==> src/rtl/jtpopeye_rom_arb_if.sv <==
// SDRAM read port shared between the ROM arbiter (master) and the jtframe
// SDRAM controller (slave).
//
// Handshake: the master raises sdram_req with sdram_addr and holds both
// stable until the controller answers with a one-cycle sdram_ack pulse;
// sdram_req drops the cycle after the ack. The read word arrives later as a
// one-cycle data_rdy pulse with data_read valid in that cycle (it may
// coincide with sdram_ack). refresh_en tells the controller the port is idle.
interface jtpopeye_rom_arb_if #(
  parameter int AW = 22
);
  logic          sdram_req;
  logic [AW-1:0] sdram_addr;
  logic          sdram_ack;
  logic [31:0]   data_read;
  logic          data_rdy;
  logic          refresh_en;

  modport master (
    output sdram_req, sdram_addr, refresh_en,
    input  sdram_ack, data_read, data_rdy
  );

  modport slave (
    input  sdram_req, sdram_addr, refresh_en,
    output sdram_ack, data_read, data_rdy
  );
endinterface

==> src/rtl/jtpopeye_rom_arb.sv <==
// Three-slot ROM arbiter for jtpopeye_game. Each slot owns a one-word cache;
// misses are fetched from the shared SDRAM read port in round-robin order.
module jtpopeye_rom_arb #(
  parameter int            AW   = 22,
  parameter int            AW0  = 15,
  parameter int            AW1  = 13,
  parameter int            AW2  = 14,
  parameter logic [AW-1:0] OFF0 = 22'h0,
  parameter logic [AW-1:0] OFF1 = 22'h8000,
  parameter logic [AW-1:0] OFF2 = 22'hA000
) (
  input  logic            clk,
  input  logic            rst,
  input  logic            loop_rst,
  input  logic            slot0_cs,
  input  logic [AW0-1:0]  slot0_addr,
  output logic [31:0]     slot0_dout,
  output logic            slot0_ok,
  input  logic            slot1_cs,
  input  logic [AW1-1:0]  slot1_addr,
  output logic [31:0]     slot1_dout,
  output logic            slot1_ok,
  input  logic            slot2_cs,
  input  logic [AW2-1:0]  slot2_addr,
  output logic [31:0]     slot2_dout,
  output logic            slot2_ok,
  jtpopeye_rom_arb_if.master sd,
  output logic [1:0]      st_dbg
);

  localparam int MW01 = (AW0 > AW1) ? AW0 : AW1;
  localparam int MW   = (MW01 > AW2) ? MW01 : AW2;

  typedef enum logic [1:0] {IDLE = 2'd0, REQ = 2'd1, DATA = 2'd2} state_t;

  state_t          state, state_nx;
  logic            start, fill, clr;
  logic [1:0]      sel, last, c1, c2, pick;
  logic [2:0]      valid, pend;
  logic [MW-1:0]   fill_addr, a0_ext, a1_ext, a2_ext, pick_addr;
  logic [AW-1:0]   pick_off, pick_addr_aw;
  logic [AW0-1:0]  caddr0;
  logic [AW1-1:0]  caddr1;
  logic [AW2-1:0]  caddr2;
  logic [31:0]     data0, data1, data2;
  logic            req_r, refresh_r;
  logic [AW-1:0]   addr_r;

  assign clr      = rst | loop_rst;
  assign st_dbg   = state;

  assign slot0_ok = slot0_cs & valid[0] & (caddr0 == slot0_addr);
  assign slot1_ok = slot1_cs & valid[1] & (caddr1 == slot1_addr);
  assign slot2_ok = slot2_cs & valid[2] & (caddr2 == slot2_addr);
  assign pend     = {slot2_cs & ~slot2_ok, slot1_cs & ~slot1_ok, slot0_cs & ~slot0_ok};

  assign slot0_dout    = data0;
  assign slot1_dout    = data1;
  assign slot2_dout    = data2;
  assign sd.sdram_req  = req_r;
  assign sd.sdram_addr = addr_r;
  assign sd.refresh_en = refresh_r;

  // Round-robin pick: try last+1, then last+2, then last itself.
  always_comb begin
    a0_ext = '0;
    a1_ext = '0;
    a2_ext = '0;
    a0_ext[AW0-1:0] = slot0_addr;
    a1_ext[AW1-1:0] = slot1_addr;
    a2_ext[AW2-1:0] = slot2_addr;
    c1 = (last == 2'd2) ? 2'd0 : last + 2'd1;
    c2 = (c1 == 2'd2) ? 2'd0 : c1 + 2'd1;
    if (pend[c1])      pick = c1;
    else if (pend[c2]) pick = c2;
    else               pick = last;
    case (pick)
      2'd1:    begin pick_addr = a1_ext; pick_off = OFF1; end
      2'd2:    begin pick_addr = a2_ext; pick_off = OFF2; end
      default: begin pick_addr = a0_ext; pick_off = OFF0; end
    endcase
    pick_addr_aw = '0;
    pick_addr_aw[MW-1:0] = pick_addr;
  end

  // Next-state logic; an ack and data_rdy in the same REQ cycle completes the fill.
  always_comb begin
    state_nx = state;
    start    = 1'b0;
    fill     = 1'b0;
    case (state)
      IDLE: if (|pend) begin
        start    = 1'b1;
        state_nx = REQ;
      end
      REQ: if (sd.sdram_ack) begin
        if (sd.data_rdy) begin
          fill     = 1'b1;
          state_nx = IDLE;
        end else begin
          state_nx = DATA;
        end
      end
      DATA: if (sd.data_rdy) begin
        fill     = 1'b1;
        state_nx = IDLE;
      end
      default: state_nx = IDLE;
    endcase
  end

  // State register.
  always_ff @(posedge clk) begin
    if (clr) state <= IDLE;
    else     state <= state_nx;
  end

  // Request port, grant bookkeeping and cache fills.
  always_ff @(posedge clk) begin
    if (clr) begin
      req_r     <= 1'b0;
      addr_r    <= '0;
      refresh_r <= 1'b0;
      sel       <= 2'd0;
      last      <= 2'd2;
      fill_addr <= '0;
      valid     <= 3'b000;
      caddr0    <= '0;
      caddr1    <= '0;
      caddr2    <= '0;
      data0     <= '0;
      data1     <= '0;
      data2     <= '0;
    end else begin
      refresh_r <= (state == IDLE) & ~|pend;
      if (start) begin
        sel       <= pick;
        fill_addr <= pick_addr;
        req_r     <= 1'b1;
        addr_r    <= pick_off + pick_addr_aw;
      end
      if (state == REQ && sd.sdram_ack) req_r <= 1'b0;
      if (fill) begin
        last <= sel;
        case (sel)
          2'd1: begin valid[1] <= 1'b1; caddr1 <= fill_addr[AW1-1:0]; data1 <= sd.data_read; end
          2'd2: begin valid[2] <= 1'b1; caddr2 <= fill_addr[AW2-1:0]; data2 <= sd.data_read; end
          default: begin valid[0] <= 1'b1; caddr0 <= fill_addr[AW0-1:0]; data0 <= sd.data_read; end
        endcase
      end
    end
  end

endmodule

==> src/flat_wrapper.sv <==
// flat-port wrapper written by rule: the top's interface ports become plain ports
module jtpopeye_rom_arb_flat 
#(
  parameter int            AW   = 22,
  parameter int            AW0  = 15,
  parameter int            AW1  = 13,
  parameter int            AW2  = 14,
  parameter logic [AW-1:0] OFF0 = 22'h0,
  parameter logic [AW-1:0] OFF1 = 22'h8000,
  parameter logic [AW-1:0] OFF2 = 22'hA000
)
  (clk, rst, loop_rst, slot0_cs, slot0_addr, slot0_dout, slot0_ok, slot1_cs, slot1_addr, slot1_dout, slot1_ok, slot2_cs, slot2_addr, slot2_dout, slot2_ok, st_dbg, sd_sdram_req, sd_sdram_addr, sd_refresh_en, sd_sdram_ack, sd_data_read, sd_data_rdy);
  jtpopeye_rom_arb_if #(.AW(AW)) sd_i ();
  input  logic clk;
  input  logic rst;
  input  logic loop_rst;
  input  logic slot0_cs;
  input  logic [AW0-1:0] slot0_addr;
  output logic [31:0] slot0_dout;
  output logic slot0_ok;
  input  logic slot1_cs;
  input  logic [AW1-1:0] slot1_addr;
  output logic [31:0] slot1_dout;
  output logic slot1_ok;
  input  logic slot2_cs;
  input  logic [AW2-1:0] slot2_addr;
  output logic [31:0] slot2_dout;
  output logic slot2_ok;
  output logic [1:0] st_dbg;
  output wire logic [$bits(sd_i.sdram_req)-1:0] sd_sdram_req;
  output wire logic [$bits(sd_i.sdram_addr)-1:0] sd_sdram_addr;
  output wire logic [$bits(sd_i.refresh_en)-1:0] sd_refresh_en;
  input wire logic [$bits(sd_i.sdram_ack)-1:0] sd_sdram_ack;
  input wire logic [$bits(sd_i.data_read)-1:0] sd_data_read;
  input wire logic [$bits(sd_i.data_rdy)-1:0] sd_data_rdy;
  assign sd_sdram_req = sd_i.sdram_req;
  assign sd_sdram_addr = sd_i.sdram_addr;
  assign sd_refresh_en = sd_i.refresh_en;
  assign sd_i.sdram_ack = sd_sdram_ack;
  assign sd_i.data_read = sd_data_read;
  assign sd_i.data_rdy = sd_data_rdy;
  jtpopeye_rom_arb #(.AW(AW), .AW0(AW0), .AW1(AW1), .AW2(AW2), .OFF0(OFF0), .OFF1(OFF1), .OFF2(OFF2)) u_core (.clk(clk), .rst(rst), .loop_rst(loop_rst), .slot0_cs(slot0_cs), .slot0_addr(slot0_addr), .slot0_dout(slot0_dout), .slot0_ok(slot0_ok), .slot1_cs(slot1_cs), .slot1_addr(slot1_addr), .slot1_dout(slot1_dout), .slot1_ok(slot1_ok), .slot2_cs(slot2_cs), .slot2_addr(slot2_addr), .slot2_dout(slot2_dout), .slot2_ok(slot2_ok), .sd(sd_i), .st_dbg(st_dbg));
endmodule
==> config.mk <==
export PLATFORM = asap7
export DESIGN_NAME = jtpopeye_rom_arb_flat
export DESIGN_NICKNAME = d
export VERILOG_FILES = /design/src/rtl/jtpopeye_rom_arb_if.sv /design/src/rtl/jtpopeye_rom_arb.sv /design/src/flat_wrapper.sv
export SDC_FILE = /design/constraint.sdc
export NUM_CORES = 1
export LEC_CHECK = 0
export BUFFER_PORTS_ARGS = -buffer_cell BUFx2_ASAP7_75t_R
export CAP_MARGIN = 0
export CORE_MARGIN = 1
export CORE_UTILIZATION = 55
export CORNER = TC
export CTS_BUF_LIST = BUFx8_ASAP7_75t_R
export DETAILED_ROUTE_END_ITERATION = 10
export PLACE_DENSITY = 0.83
export SETUP_SLACK_MARGIN = 2.0
export SYNTH_ARGS = -nofsm -noshare
export SYNTH_HDL_FRONTEND = slang
export SYNTH_SLANG_ARGS = --single-unit
==> constraint.sdc <==
# times in ps, capacitances in fF
create_clock -name clk -period 470 [get_ports clk]
set_clock_uncertainty 20 [all_clocks]
set_input_delay 23.5 -clock clk [delete_from_list [all_inputs] [get_ports clk]]
set_output_delay 23.5 -clock clk [all_outputs]
set_load 1 [all_outputs]
==> reports/qor.txt, run 1 <==
Most common cell after layout, fill and taps aside - BUFx2
Setup TNS - 0 ps
Crit path kind - reg2reg
Skew-Pair Late Insertion Delay - 66 ps
Design area - 145 um2
CTS Buf Count - 17
Rows - 53
Share of power burned in registers - 49.1%
Mapped Avg Cell Area - 0.133 um2
First-pass GRT wire length - 4240 um
FILL cells - 951
CTS tree - done
Core Util, Final - 69.7%
Initial Utilization - 56.4%
Largest net degree at the start of global routing - 143
Final setup violation count - 0
Share of the synthesized area in the top cell type - 41.6%
Adder-cell area share of the yosys netlist - 0%
RePlAce Congestion - 0.577
Clock power share - 38.8%
Post-route DRC violation count - 0
Largest family of logic cells by synthesized area - compound AO/OA/AOI/OAI gates
WL/cell - 2.08 um
Netlist cell types - 37
Max Fclk - 2310 MHz
Simple-gate share of the synthesized area - 17.2%
Worst setup path startpoint - u_core.caddr0[6]
Post-route ant nets - 0
Fin. max-slew vios - 0
RSZ-0062 raised after global routing - no
CP max FO - 13
RR Endpoint - u_core.fill_addr[5]
Post-layout worst setup margin - 36.2 ps
Synth area leaders - DFFHQNx1 42%, OA211x2 14%, NAND2x1 11%
Sw power - 248 uW
Grt total ovfl - 0
Primary FF master, synth - DFFHQNx1
M3 wire len - 1220 um
Period minus WS final - 434 ps
Max Cap Violations - 0
Crit path required time - 502 ps
Root buffer cell - BUFx8
GRT Util Overall - 11.7%
Synth Register Bits - 167
Clock transition at the registers of the reported paths - 21 ps
Hold depth - 4
Worst-margin pin slew - 243 ps
Startpoint class of the critical path - flop
Post-synth ARST share - 0%
Via count - 9,128
Fraction of layout cells with a size suffix above 1 - 52.5%
Crit end category - flop
CP top delay family - simple AND/OR/NAND/NOR gates
Ports - 207
CP max-delay cell - AND4x1
Hold path start - slot2_addr[13]
Logic pwr share - 12.1%
# diodes - 0
Reg2reg start - u_core.caddr0[6]
Die W - 16.6 um
DP Cell Count - 1,123
M4 routed WL - 348 um
Port bufs - 200
Drt first pass iters - 4
Htree depth - 4
Max incr delay on CP - 76 ps
FF-to-FF path depth - 8
Ys Warns - 1
CTS resizes - 0
Pleak - 137 nW
Worst Path Buf+Inv - 1
Vias in the first global route - 8,404
Most frequent cells in the layout - 325 x BUFx2, 167 x DFFHQNx1, 142 x NAND2x1, 141 x OA211x2, 129 x INVx1
Area Growth Syn to Fin - 23.7%
Worst path cell trace - XNOR2x2, OR4x1, OR5x1, OAI21x1, AND4x1, OA21x2, OA31x2, BUFx2
Slew HR - 24.2%
Status - finished clean
Pint - 630 uW
Die H - 16.6 um
Sw Ratio - 28.2%
M2 Wirelength - 973 um
Layout Nets - 1,243
Vias/cell - 7.13
CP arrival - 466 ps
Non-Filler Instances - 1,280
Xor and xnor area share after synthesis - 4.11%
Peak VDD IR - 3.44 mV
Post-synthesis sequential area ratio - 41.6%
Dpl ws - 56.6 ps
WHS - 2.64 ps
Synth Cell Area - 117 um2
Synth area leader - DFFHQNx1
Flop2flop setup slack - 36 ps
Core area - 208 um2
Instance area at placement - 130 um2
WL final - 2660 um
Initial DRC Count - 261
DP HPWL - 1830 um
Hold Path Sink - u_core.fill_addr[13]
HP Class - in2reg
Worst-case clock buffer depth - 2
Final hold violation count - 0
Power Density - 6060 nW/um2
Tcrit/Tclk final - 92.3%
Syn Inst Count - 881
Pwr Total - 878 uW
Clock Sinks - 167
Compound-Gate Fraction of Synth Area - 26.8%
Die area - 275 um2
==> worst max-delay path by stage <==
stage                                 endpoint  slack, ps  cells after the start
after floorplan           u_core.fill_addr[10]         81                      8
after global placement    u_core.fill_addr[10]         61                      7
after detailed placement   u_core.fill_addr[7]         57                      7
after CTS                  u_core.fill_addr[0]         39                      8
after global routing      u_core.fill_addr[12]         26                      8
final                      u_core.fill_addr[5]         36                      8
==> per-layer routing <==
metal / vias up / track usage (%) / part of all wire (%)
M2: 4769 / 27.9 / 37
M3: 681 / 21.8 / 46
M6: 0 / 0 / 0.11
M4: 138 / 3.69 / 13
M7: - / 0 / 0
M5: 4 / 3.73 / 4.5
M1: 3536 / - / -
==> power by group through the flow <==
stage               Clock, mW  Combinational [mW]  Sequential (mW)
finish                  0.341               0.106            0.431
global route            0.355               0.111            0.431
CTS                     0.343               0.105            0.432
detailed placement          0              0.0875            0.448
global placement            0              0.0871            0.448
floorplan                   0              0.0630            0.448
==> cell usage after synthesis (7+ instances only) <==
library cell,instances
INVx1,129
AOI21x1,22
DFFHQNx1,167
AND2x2,9
OA21x2,34
OR5x1,8
AO21x1,7
OR4x1,12
XNOR2x2,29
OA31x2,16
AO221x1,10
OA211x2,141
AND3x1,17
BUFx2,69
NAND2x1,142
NOR2x1,15
==> flip-flops by register name, summed over array words and instances (netlist names), 3 cells and up <==
register,flops
u_core.caddr0,15
u_core.caddr2,14
u_core.slot2_dout,32
u_core.fill_addr,15
u_core.caddr1,13
u_core.slot1_dout,32
u_core.valid,3
u_core.slot0_dout,32
u_core.sd.sdram_addr,3
==> logic make-up (layout without fill, tap and decap cells) <==
kind of cell	count (synthesis)	after routing
AND/OR/NAND/NOR	222	222
AO/OA/AOI/OAI	251	251
buffers and inverters	210	498
flip-flops	167	167
other	1	6
XOR/XNOR	30	30
==> worst reg2reg max path, stage by stage (launching register included) <==
cell and delay [ps]:
DFFHQNx1 62, XNOR2x2 41, OR4x1 38, OR5x1 54, OAI21x1 42, AND4x1 77
OA21x2 41, OA31x2 28, BUFx2 17
==> cell type report <==
type	count	area (um2)	share of cell area [%]
multi-input cells	503	56.4	38.9
clock inverters	15	2.87	1.98
repair buffers	337	25.0	17.3
well taps	106	3.09	2.13
tie cells	6	0.262	0.181
inverters	129	5.64	3.89
clock buffers	17	2.97	2.05
flip-flops and latches	167	48.7	33.6
==> repair_timing <==
item                                   4_1_cts  5_1_grt
setup buffers                                0        0
endpoints found under the hold margin      119        1
hold buffers                               124        1
No activity file was read; power rests on OpenSTA's default activity.
==> run 2, diff against run 1 <==
--- a/config.mk
+++ b/config.mk
@@ -8,11 +8,11 @@
 export BUFFER_PORTS_ARGS = -buffer_cell BUFx2_ASAP7_75t_R
 export CAP_MARGIN = 0
 export CORE_MARGIN = 1
-export CORE_UTILIZATION = 55
+export CORE_UTILIZATION = 51
 export CORNER = TC
 export CTS_BUF_LIST = BUFx8_ASAP7_75t_R
 export DETAILED_ROUTE_END_ITERATION = 10
-export PLACE_DENSITY = 0.83
+export PLACE_DENSITY = 0.81
 export SETUP_SLACK_MARGIN = 2.0
 export SYNTH_ARGS = -nofsm -noshare
 export SYNTH_HDL_FRONTEND = slang
==> constraint.sdc (replaced) <==
# times in ps, capacitances in fF
create_clock -name clk -period 370 [get_ports clk]
set_clock_uncertainty 20 [all_clocks]
set_input_delay 18.5 -clock clk [delete_from_list [all_inputs] [get_ports clk]]
set_output_delay 18.5 -clock clk [all_outputs]
set_load 1 [all_outputs]
==> run 2 against run 1 <==
The flow now finishes with violations (negative setup slack). Worst setup slack lost 52 ps. Largest cell class unchanged. Utilization up 0.085 points. Design area rose by 8.1%. Count of clock-buffer cells in the layout unchanged. Critical endpoint is now u_core.sd.sdram_addr[15]. Via count is 8.0% higher. Global-route usage rose by 0.22 points. Fmax rose by 12%. Highest routed layer is now M5. Sequential share of layout area shrank 2.5 points. Final cell count rose by 9.8%. Non-clock buffer count increased by 119. Die area increased by 6.9%.
==> reports/qor.txt, run 2 (synthesis results as in run 1) <==
Status - finished, violations left (was finished clean)
Violated checks - negative setup slack
Hold path start - slot2_addr[8] (was slot2_addr[13])
Vias in the first global route - 9,021 (was 8,404)
Worst-case clock buffer depth - 2 (unchanged)
CTS Buf Count - 17 (unchanged)
Die H - 17.2 um (was 16.6 um)
HP Class - in2reg (unchanged)
CP max FO - 16 (was 13)
Initial Utilization - 52.2% (was 56.4%)
Pwr Total - 1.14 mW (was 878 uW)
Grt total ovfl - 0 (unchanged)
Root buffer cell - BUFx8 (unchanged)
Ports - 207 (unchanged)
CP max-delay cell - DFFHQNx1 (was AND4x1)
Crit path kind - reg2reg (unchanged)
CP arrival - 416 ps (was 466 ps)
WL final - 3020 um (was 2660 um)
Crit path required time - 400 ps (was 502 ps)
Htree depth - 4 (unchanged)
Fin. max-slew vios - 0 (unchanged)
Final setup violation count - 21 (was 0)
Core area - 225 um2 (was 208 um2)
Area Growth Syn to Fin - 33.8% (was 23.7%)
Drt first pass iters - 4 (unchanged)
Largest net degree at the start of global routing - 143 (unchanged)
# diodes - 0 (unchanged)
Layout Nets - 1,364 (was 1,243)
Post-route ant nets - 0 (unchanged)
Clock transition at the registers of the reported paths - 22 ps (was 21 ps)
Period minus WS final - 386 ps (was 434 ps)
Max Fclk - 2590 MHz (was 2310 MHz)
Skew-Pair Late Insertion Delay - 69 ps (was 66 ps)
Via count - 9,862 (was 9,128)
Power Density - 7250 nW/um2 (was 6060 nW/um2)
Non-Filler Instances - 1,405 (was 1,280)
Worst-margin pin slew - 263 ps (was 243 ps)
Final hold violation count - 0 (unchanged)
Initial DRC Count - 245 (was 261)
Tcrit/Tclk final - 104% (was 92.3%)
Most common cell after layout, fill and taps aside - BUFx2 (unchanged)
Fraction of layout cells with a size suffix above 1 - 57.2% (was 52.5%)
Max Cap Violations - 0 (unchanged)
CTS tree - done (unchanged)
Startpoint class of the critical path - flop (unchanged)
Crit end category - flop (unchanged)
Peak VDD IR - 3.54 mV (was 3.44 mV)
Max incr delay on CP - 59 ps (was 76 ps)
Worst path cell trace - XNOR2x2, OR4x1, OR5x1, OAI21x1, BUFx3, AOI21x1, BUFx6f, OR3x1, AOI21x1 (was XNOR2x2, OR4x1, OR5x1, OAI21x1, AND4x1, OA21x2, OA31x2, BUFx2)
Vias/cell - 7.02 (was 7.13)
Most used cell along the critical path - AOI21x1
Worst Path Buf+Inv - 2 (was 1)
Rows - 55 (was 53)
Die W - 17.2 um (was 16.6 um)
Reg2reg start - u_core.caddr0[6] (unchanged)
Worst setup path startpoint - u_core.caddr0[6] (unchanged)
DP HPWL - 1910 um (was 1830 um)
Most frequent cells in the layout - 397 x BUFx2, 167 x DFFHQNx1, 141 x OA211x2, 140 x NAND2x1, 129 x INVx1 (was 325 x BUFx2, 167 x DFFHQNx1, 142 x NAND2x1, 141 x OA211x2, 129 x INVx1)
Post-layout worst setup margin - -16.2 ps (was 36.2 ps)
Die area - 294 um2 (was 275 um2)
RSZ-0062 raised after global routing - yes (was no)
WHS - 1.54 ps (was 2.64 ps)
Post-route DRC violation count - 0 (unchanged)
GRT Util Overall - 11.9% (was 11.7%)
WL/cell - 2.15 um (was 2.08 um)
DP Cell Count - 1,165 (was 1,123)
First-pass GRT wire length - 4560 um (was 4240 um)
Clock Sinks - 167 (unchanged)
Pleak - 155 nW (was 137 nW)
Port bufs - 200 (unchanged)
Slew HR - 17.8% (was 24.2%)
Dpl ws - -9.84 ps (was 56.6 ps)
CP top delay family - simple AND/OR/NAND/NOR gates (unchanged)
RePlAce Congestion - 0.581 (was 0.577)
FILL cells - 985 (was 951)
## run 2: cell types whose count changed in the layout (fill, tap and decap cells not counted), moves of 3 or more
cell    before  now
BUFx3        7   41
INVx6        3    0
BUFx2      325  397
BUFx6f       5   14
## run 2: metal layers
metal	wire [um]	global-route usage (%)	vias to the layer above
M7	0	0	-
M3	1450	23.3	791
M5	133	4.04	0
M1	-	-	3782
M6	0	0	0
M4	354	3.42	164
M2	1070	27.3	5125
## run 2: report_power, final
part	internal, mW	switching [mW]
Combinational	0.0841	0.0715
Sequential	0.542	0.00567
Clock	0.188	0.245
## run 2: worst paths after layout
check                        endpoint  cells past startpoint  slack (ps)
max          u_core.sd.sdram_addr[15]                      9         -16
min               u_core.fill_addr[8]                      4           2
max reg2reg  u_core.sd.sdram_addr[15]                      9         -16
min reg2reg           u_core.valid[2]                      1          37
## run 2: tightest hold or removal path, cell delays in order
cell,delay [ps]
BUFx2,15
BUFx2,21
AO221x1,27
OA31x2,23
## run 2: final cells by class
class | count | area (um2) | area share, %
multi-input combinational | 505 | 56.8 | 36.3
sequential | 167 | 48.7 | 31.1
timing repair buffer | 456 | 35.7 | 22.8
inverter | 129 | 5.64 | 3.60
clock inverter | 15 | 3.40 | 2.17
tap | 110 | 3.21 | 2.05
clock buffer | 17 | 2.97 | 1.90
tie | 6 | 0.262 | 0.167
## run 2: through the flow
step	area (um2)	util, %	TNS [ps]
6_report	157	69.8	-197
5_1_grt	157	69.8	-307
4_1_cts	154	68.8	-82.5
3_5_place_dp	134	59.8	-141
3_3_place_gp	134	59.8	-76.1
2_1_floorplan	117	-	-167
## run 2: what timing repair did
| item | 4_1_cts | 5_1_grt |
|---|---|---|
| setup buffers | 2 | 6 |
| endpoints found under the hold margin | 119 | 29 |
| hold buffers | 185 | 12 |
| gates resized for setup | 0 | 11 |
| setup endpoints to repair | 20 | 51 |
| cloned | 0 | 3 |
| pin swaps | 4 | 7 |
==> run 3, diff against run 2 <==
--- a/config.mk
+++ b/config.mk
@@ -8,11 +8,12 @@
 export BUFFER_PORTS_ARGS = -buffer_cell BUFx2_ASAP7_75t_R
 export CAP_MARGIN = 0
 export CORE_MARGIN = 1
-export CORE_UTILIZATION = 51
+export CORE_UTILIZATION = 30
 export CORNER = TC
 export CTS_BUF_LIST = BUFx8_ASAP7_75t_R
 export DETAILED_ROUTE_END_ITERATION = 10
-export PLACE_DENSITY = 0.81
+export PLACE_DENSITY = 0.54
+export REMOVE_ABC_BUFFERS = 1
 export SETUP_SLACK_MARGIN = 2.0
 export SYNTH_ARGS = -nofsm -noshare
 export SYNTH_HDL_FRONTEND = slang
==> run 3 against run 2 <==
The run still ends with negative setup slack unresolved. Critical path depth unchanged. Worst setup slack worse by 18 ps. Sequential cell count stayed put. Combinational power grew 4%. Design area grew 0.95%. Non-clock buffer count is 28 higher. Global-route usage is 3.5 points lower. Utilization shrank 29 points. Register-to-register slack lost 18 ps. Die area rose by 61%. Final cell count grew 4.2%. Fmax fell by 4.5%. Highest routed layer unchanged.
==> reports/qor.txt, run 3 (synthesis results as in run 1) <==
Status - finished, violations left (unchanged)
Violated checks - negative setup slack (unchanged)
Core area - 383 um2 (was 225 um2)
Max Fclk - 2470 MHz (was 2590 MHz)
Power Density - 7040 nW/um2 (was 7250 nW/um2)
Design area - 158 um2 (was 157 um2)
Reg2reg start - u_core.st_dbg[0] (was u_core.caddr0[6])
Hold path start - sd_sdram_ack (was slot2_addr[8])
Period minus WS final - 404 ps (was 386 ps)
Layout Nets - 1,390 (was 1,364)
Crit path required time - 406 ps (was 400 ps)
Worst-margin pin slew - 207 ps (was 263 ps)
Rows - 72 (was 55)
Fin. max-slew vios - 0 (unchanged)
Slew HR - 35.2% (was 17.8%)
Largest net degree at the start of global routing - 70 (was 143)
Startpoint class of the critical path - flop (unchanged)
# diodes - 0 (unchanged)
Fraction of layout cells with a size suffix above 1 - 57.9% (was 57.2%)
Initial Utilization - 30.6% (was 52.2%)
Skew-Pair Late Insertion Delay - 67 ps (was 69 ps)
Crit path kind - reg2reg (unchanged)
Max Cap Violations - 0 (unchanged)
Flop2flop setup slack - -34 ps (was -16 ps)
Root buffer cell - BUFx8 (unchanged)
FILL cells - 1,844 (was 985)
Tcrit/Tclk final - 109% (was 104%)
Hold Path Sink - u_core.st_dbg[0] (was u_core.fill_addr[8])
CP max FO - 69 (was 16)
Core Util, Final - 41.3% (was 69.8%)
Die area - 474 um2 (was 294 um2)
Final setup violation count - 39 (was 21)
WL final - 3300 um (was 3020 um)
Vias in the first global route - 9,042 (was 9,021)
Die H - 21.8 um (was 17.2 um)
Die W - 21.8 um (was 17.2 um)
Instance area at placement - 137 um2 (was 134 um2)
Grt total ovfl - 0 (unchanged)
Worst-case clock buffer depth - 2 (unchanged)
Vias/cell - 6.70 (was 7.02)
HP Class - in2reg (unchanged)
M4 routed WL - 335 um (was 354 um)
DP HPWL - 2320 um (was 1910 um)
Hold depth - 6 (was 4)
Pleak - 158 nW (was 155 nW)
GRT Util Overall - 8.40% (was 11.9%)
Footprint of the multi-input gates - 56.5 um2 (was 56.8 um2)
Area Growth Syn to Fin - 35.0% (was 33.8%)
CTS tree - done (unchanged)
FF-to-FF path depth - 9 (unchanged)
RR Endpoint - u_core.slot2_dout[26] (was u_core.sd.sdram_addr[15])
Ports - 207 (unchanged)
Htree depth - 4 (unchanged)
CTS Buf Count - 17 (unchanged)
Most common cell after layout, fill and taps aside - BUFx2 (unchanged)
Final hold violation count - 0 (unchanged)
Crit end category - flop (unchanged)
RePlAce Congestion - 0.559 (was 0.581)
WL/cell - 2.25 um (was 2.15 um)
Via count - 9,810 (was 9,862)
Post-route ant nets - 0 (unchanged)
M3 wire len - 1500 um (was 1450 um)
RSZ-0062 raised after global routing - yes (unchanged)
Port bufs - 200 (unchanged)
Most frequent cells in the layout - 407 x BUFx2, 167 x DFFHQNx1, 141 x OA211x2, 140 x NAND2x1, 130 x INVx1 (was 397 x BUFx2, 167 x DFFHQNx1, 141 x OA211x2, 140 x NAND2x1, 129 x INVx1)
Reg area - 48.7 um2 (unchanged)
First-pass GRT wire length - 4980 um (was 4560 um)
Initial DRC Count - 186 (was 245)
M2 Wirelength - 1360 um (was 1070 um)
Post-layout worst setup margin - -34.4 ps (was -16.2 ps)
Clock transition at the registers of the reported paths - 19 ps (was 22 ps)
CP arrival - 440 ps (was 416 ps)
Drt first pass iters - 4 (unchanged)
Peak VDD IR - 3.37 mV (was 3.54 mV)
Clock Sinks - 167 (unchanged)
Post-route DRC violation count - 0 (unchanged)
-- run 3: worst max path at each step --
stage | startpoint | to | slack [ps] | cells past startpoint
floorplan | u_core.st_dbg[0] | u_core.caddr2[0] | -200 | 6
global route | u_core.st_dbg[0] | u_core.slot2_dout[26] | -27 | 9
CTS | u_core.caddr1[7] | u_core.fill_addr[6] | -9 | 9
finish | u_core.st_dbg[0] | u_core.slot2_dout[26] | -34 | 9
detailed placement | u_core.caddr0[6] | u_core.fill_addr[2] | -9 | 7
global placement | u_core.caddr0[6] | u_core.fill_addr[5] | -7 | 7
-- run 3: what timing repair did --
item,CTS,global route
pin swaps,2,0
hold buffers,206,1
gates resized for setup,3,3
hold endpoints to repair,119,1
gates cloned,0,0
setup buffers,5,5
setup endpoints to repair,18,49
-- run 3: power by group --
part / switching (mW) / total (mW) / internal (mW)
combinational: 0.0732 / 0.162 / 0.0892
clock: 0.219 / 0.403 / 0.184
sequential: 0.00543 / 0.549 / 0.543
total: 0.298 / 1.11 / 0.816
-- run 3: layout make-up --
cell class / instances / share of cell area, %
Multi-Input combinational cell: 503 / 35.7
Clock inverter: 13 / 1.03
Sequential cell: 167 / 30.8
Clock buffer: 18 / 1.99
Tap cell: 144 / 2.65
Inverter: 129 / 3.57
Timing Repair Buffer: 484 / 24.1
Tie cell: 6 / 0.166
-- run 3: worst max-delay path, cell delays in order, from the launching register on --
cell and delay, ps:
DFFHQNx1 55, INVx1 15, AND3x1 31, AO21x1 26
NAND2x1 21, OR3x1 43, BUFx24 35, NAND2x1 34
OA211x2 32, BUFx2 19
-- run 3: layer usage --
| metal | vias to the layer above | GRT usage (%) | part of all wire (%) |
|---|---|---|---|
| M5 | 0 | 2.14 | 3.1 |
| M7 | - | 0 | 0 |
| M4 | 114 | 4.09 | 10 |
| M1 | 3829 | - | - |
| M3 | 560 | 15.7 | 45 |
| M6 | 0 | 0 | 0 |
| M2 | 5307 | 19.3 | 41 |
-- run 3: stage by stage --
step	power [mW]	instances	setup TNS (ps)	hold WS, ps	setup WS [ps]
floorplan	0.640	805	-22114	4.68	-200
global placement	0.696	1216	-67.6	30.1	-6.98
detailed placement	0.696	1216	-111	30.0	-9.36
CTS	1.12	1458	-119	0.189	-9.41
global route	1.14	1464	-599	0.551	-26.7
finish	1.11	1464	-536	4.55	-34.4
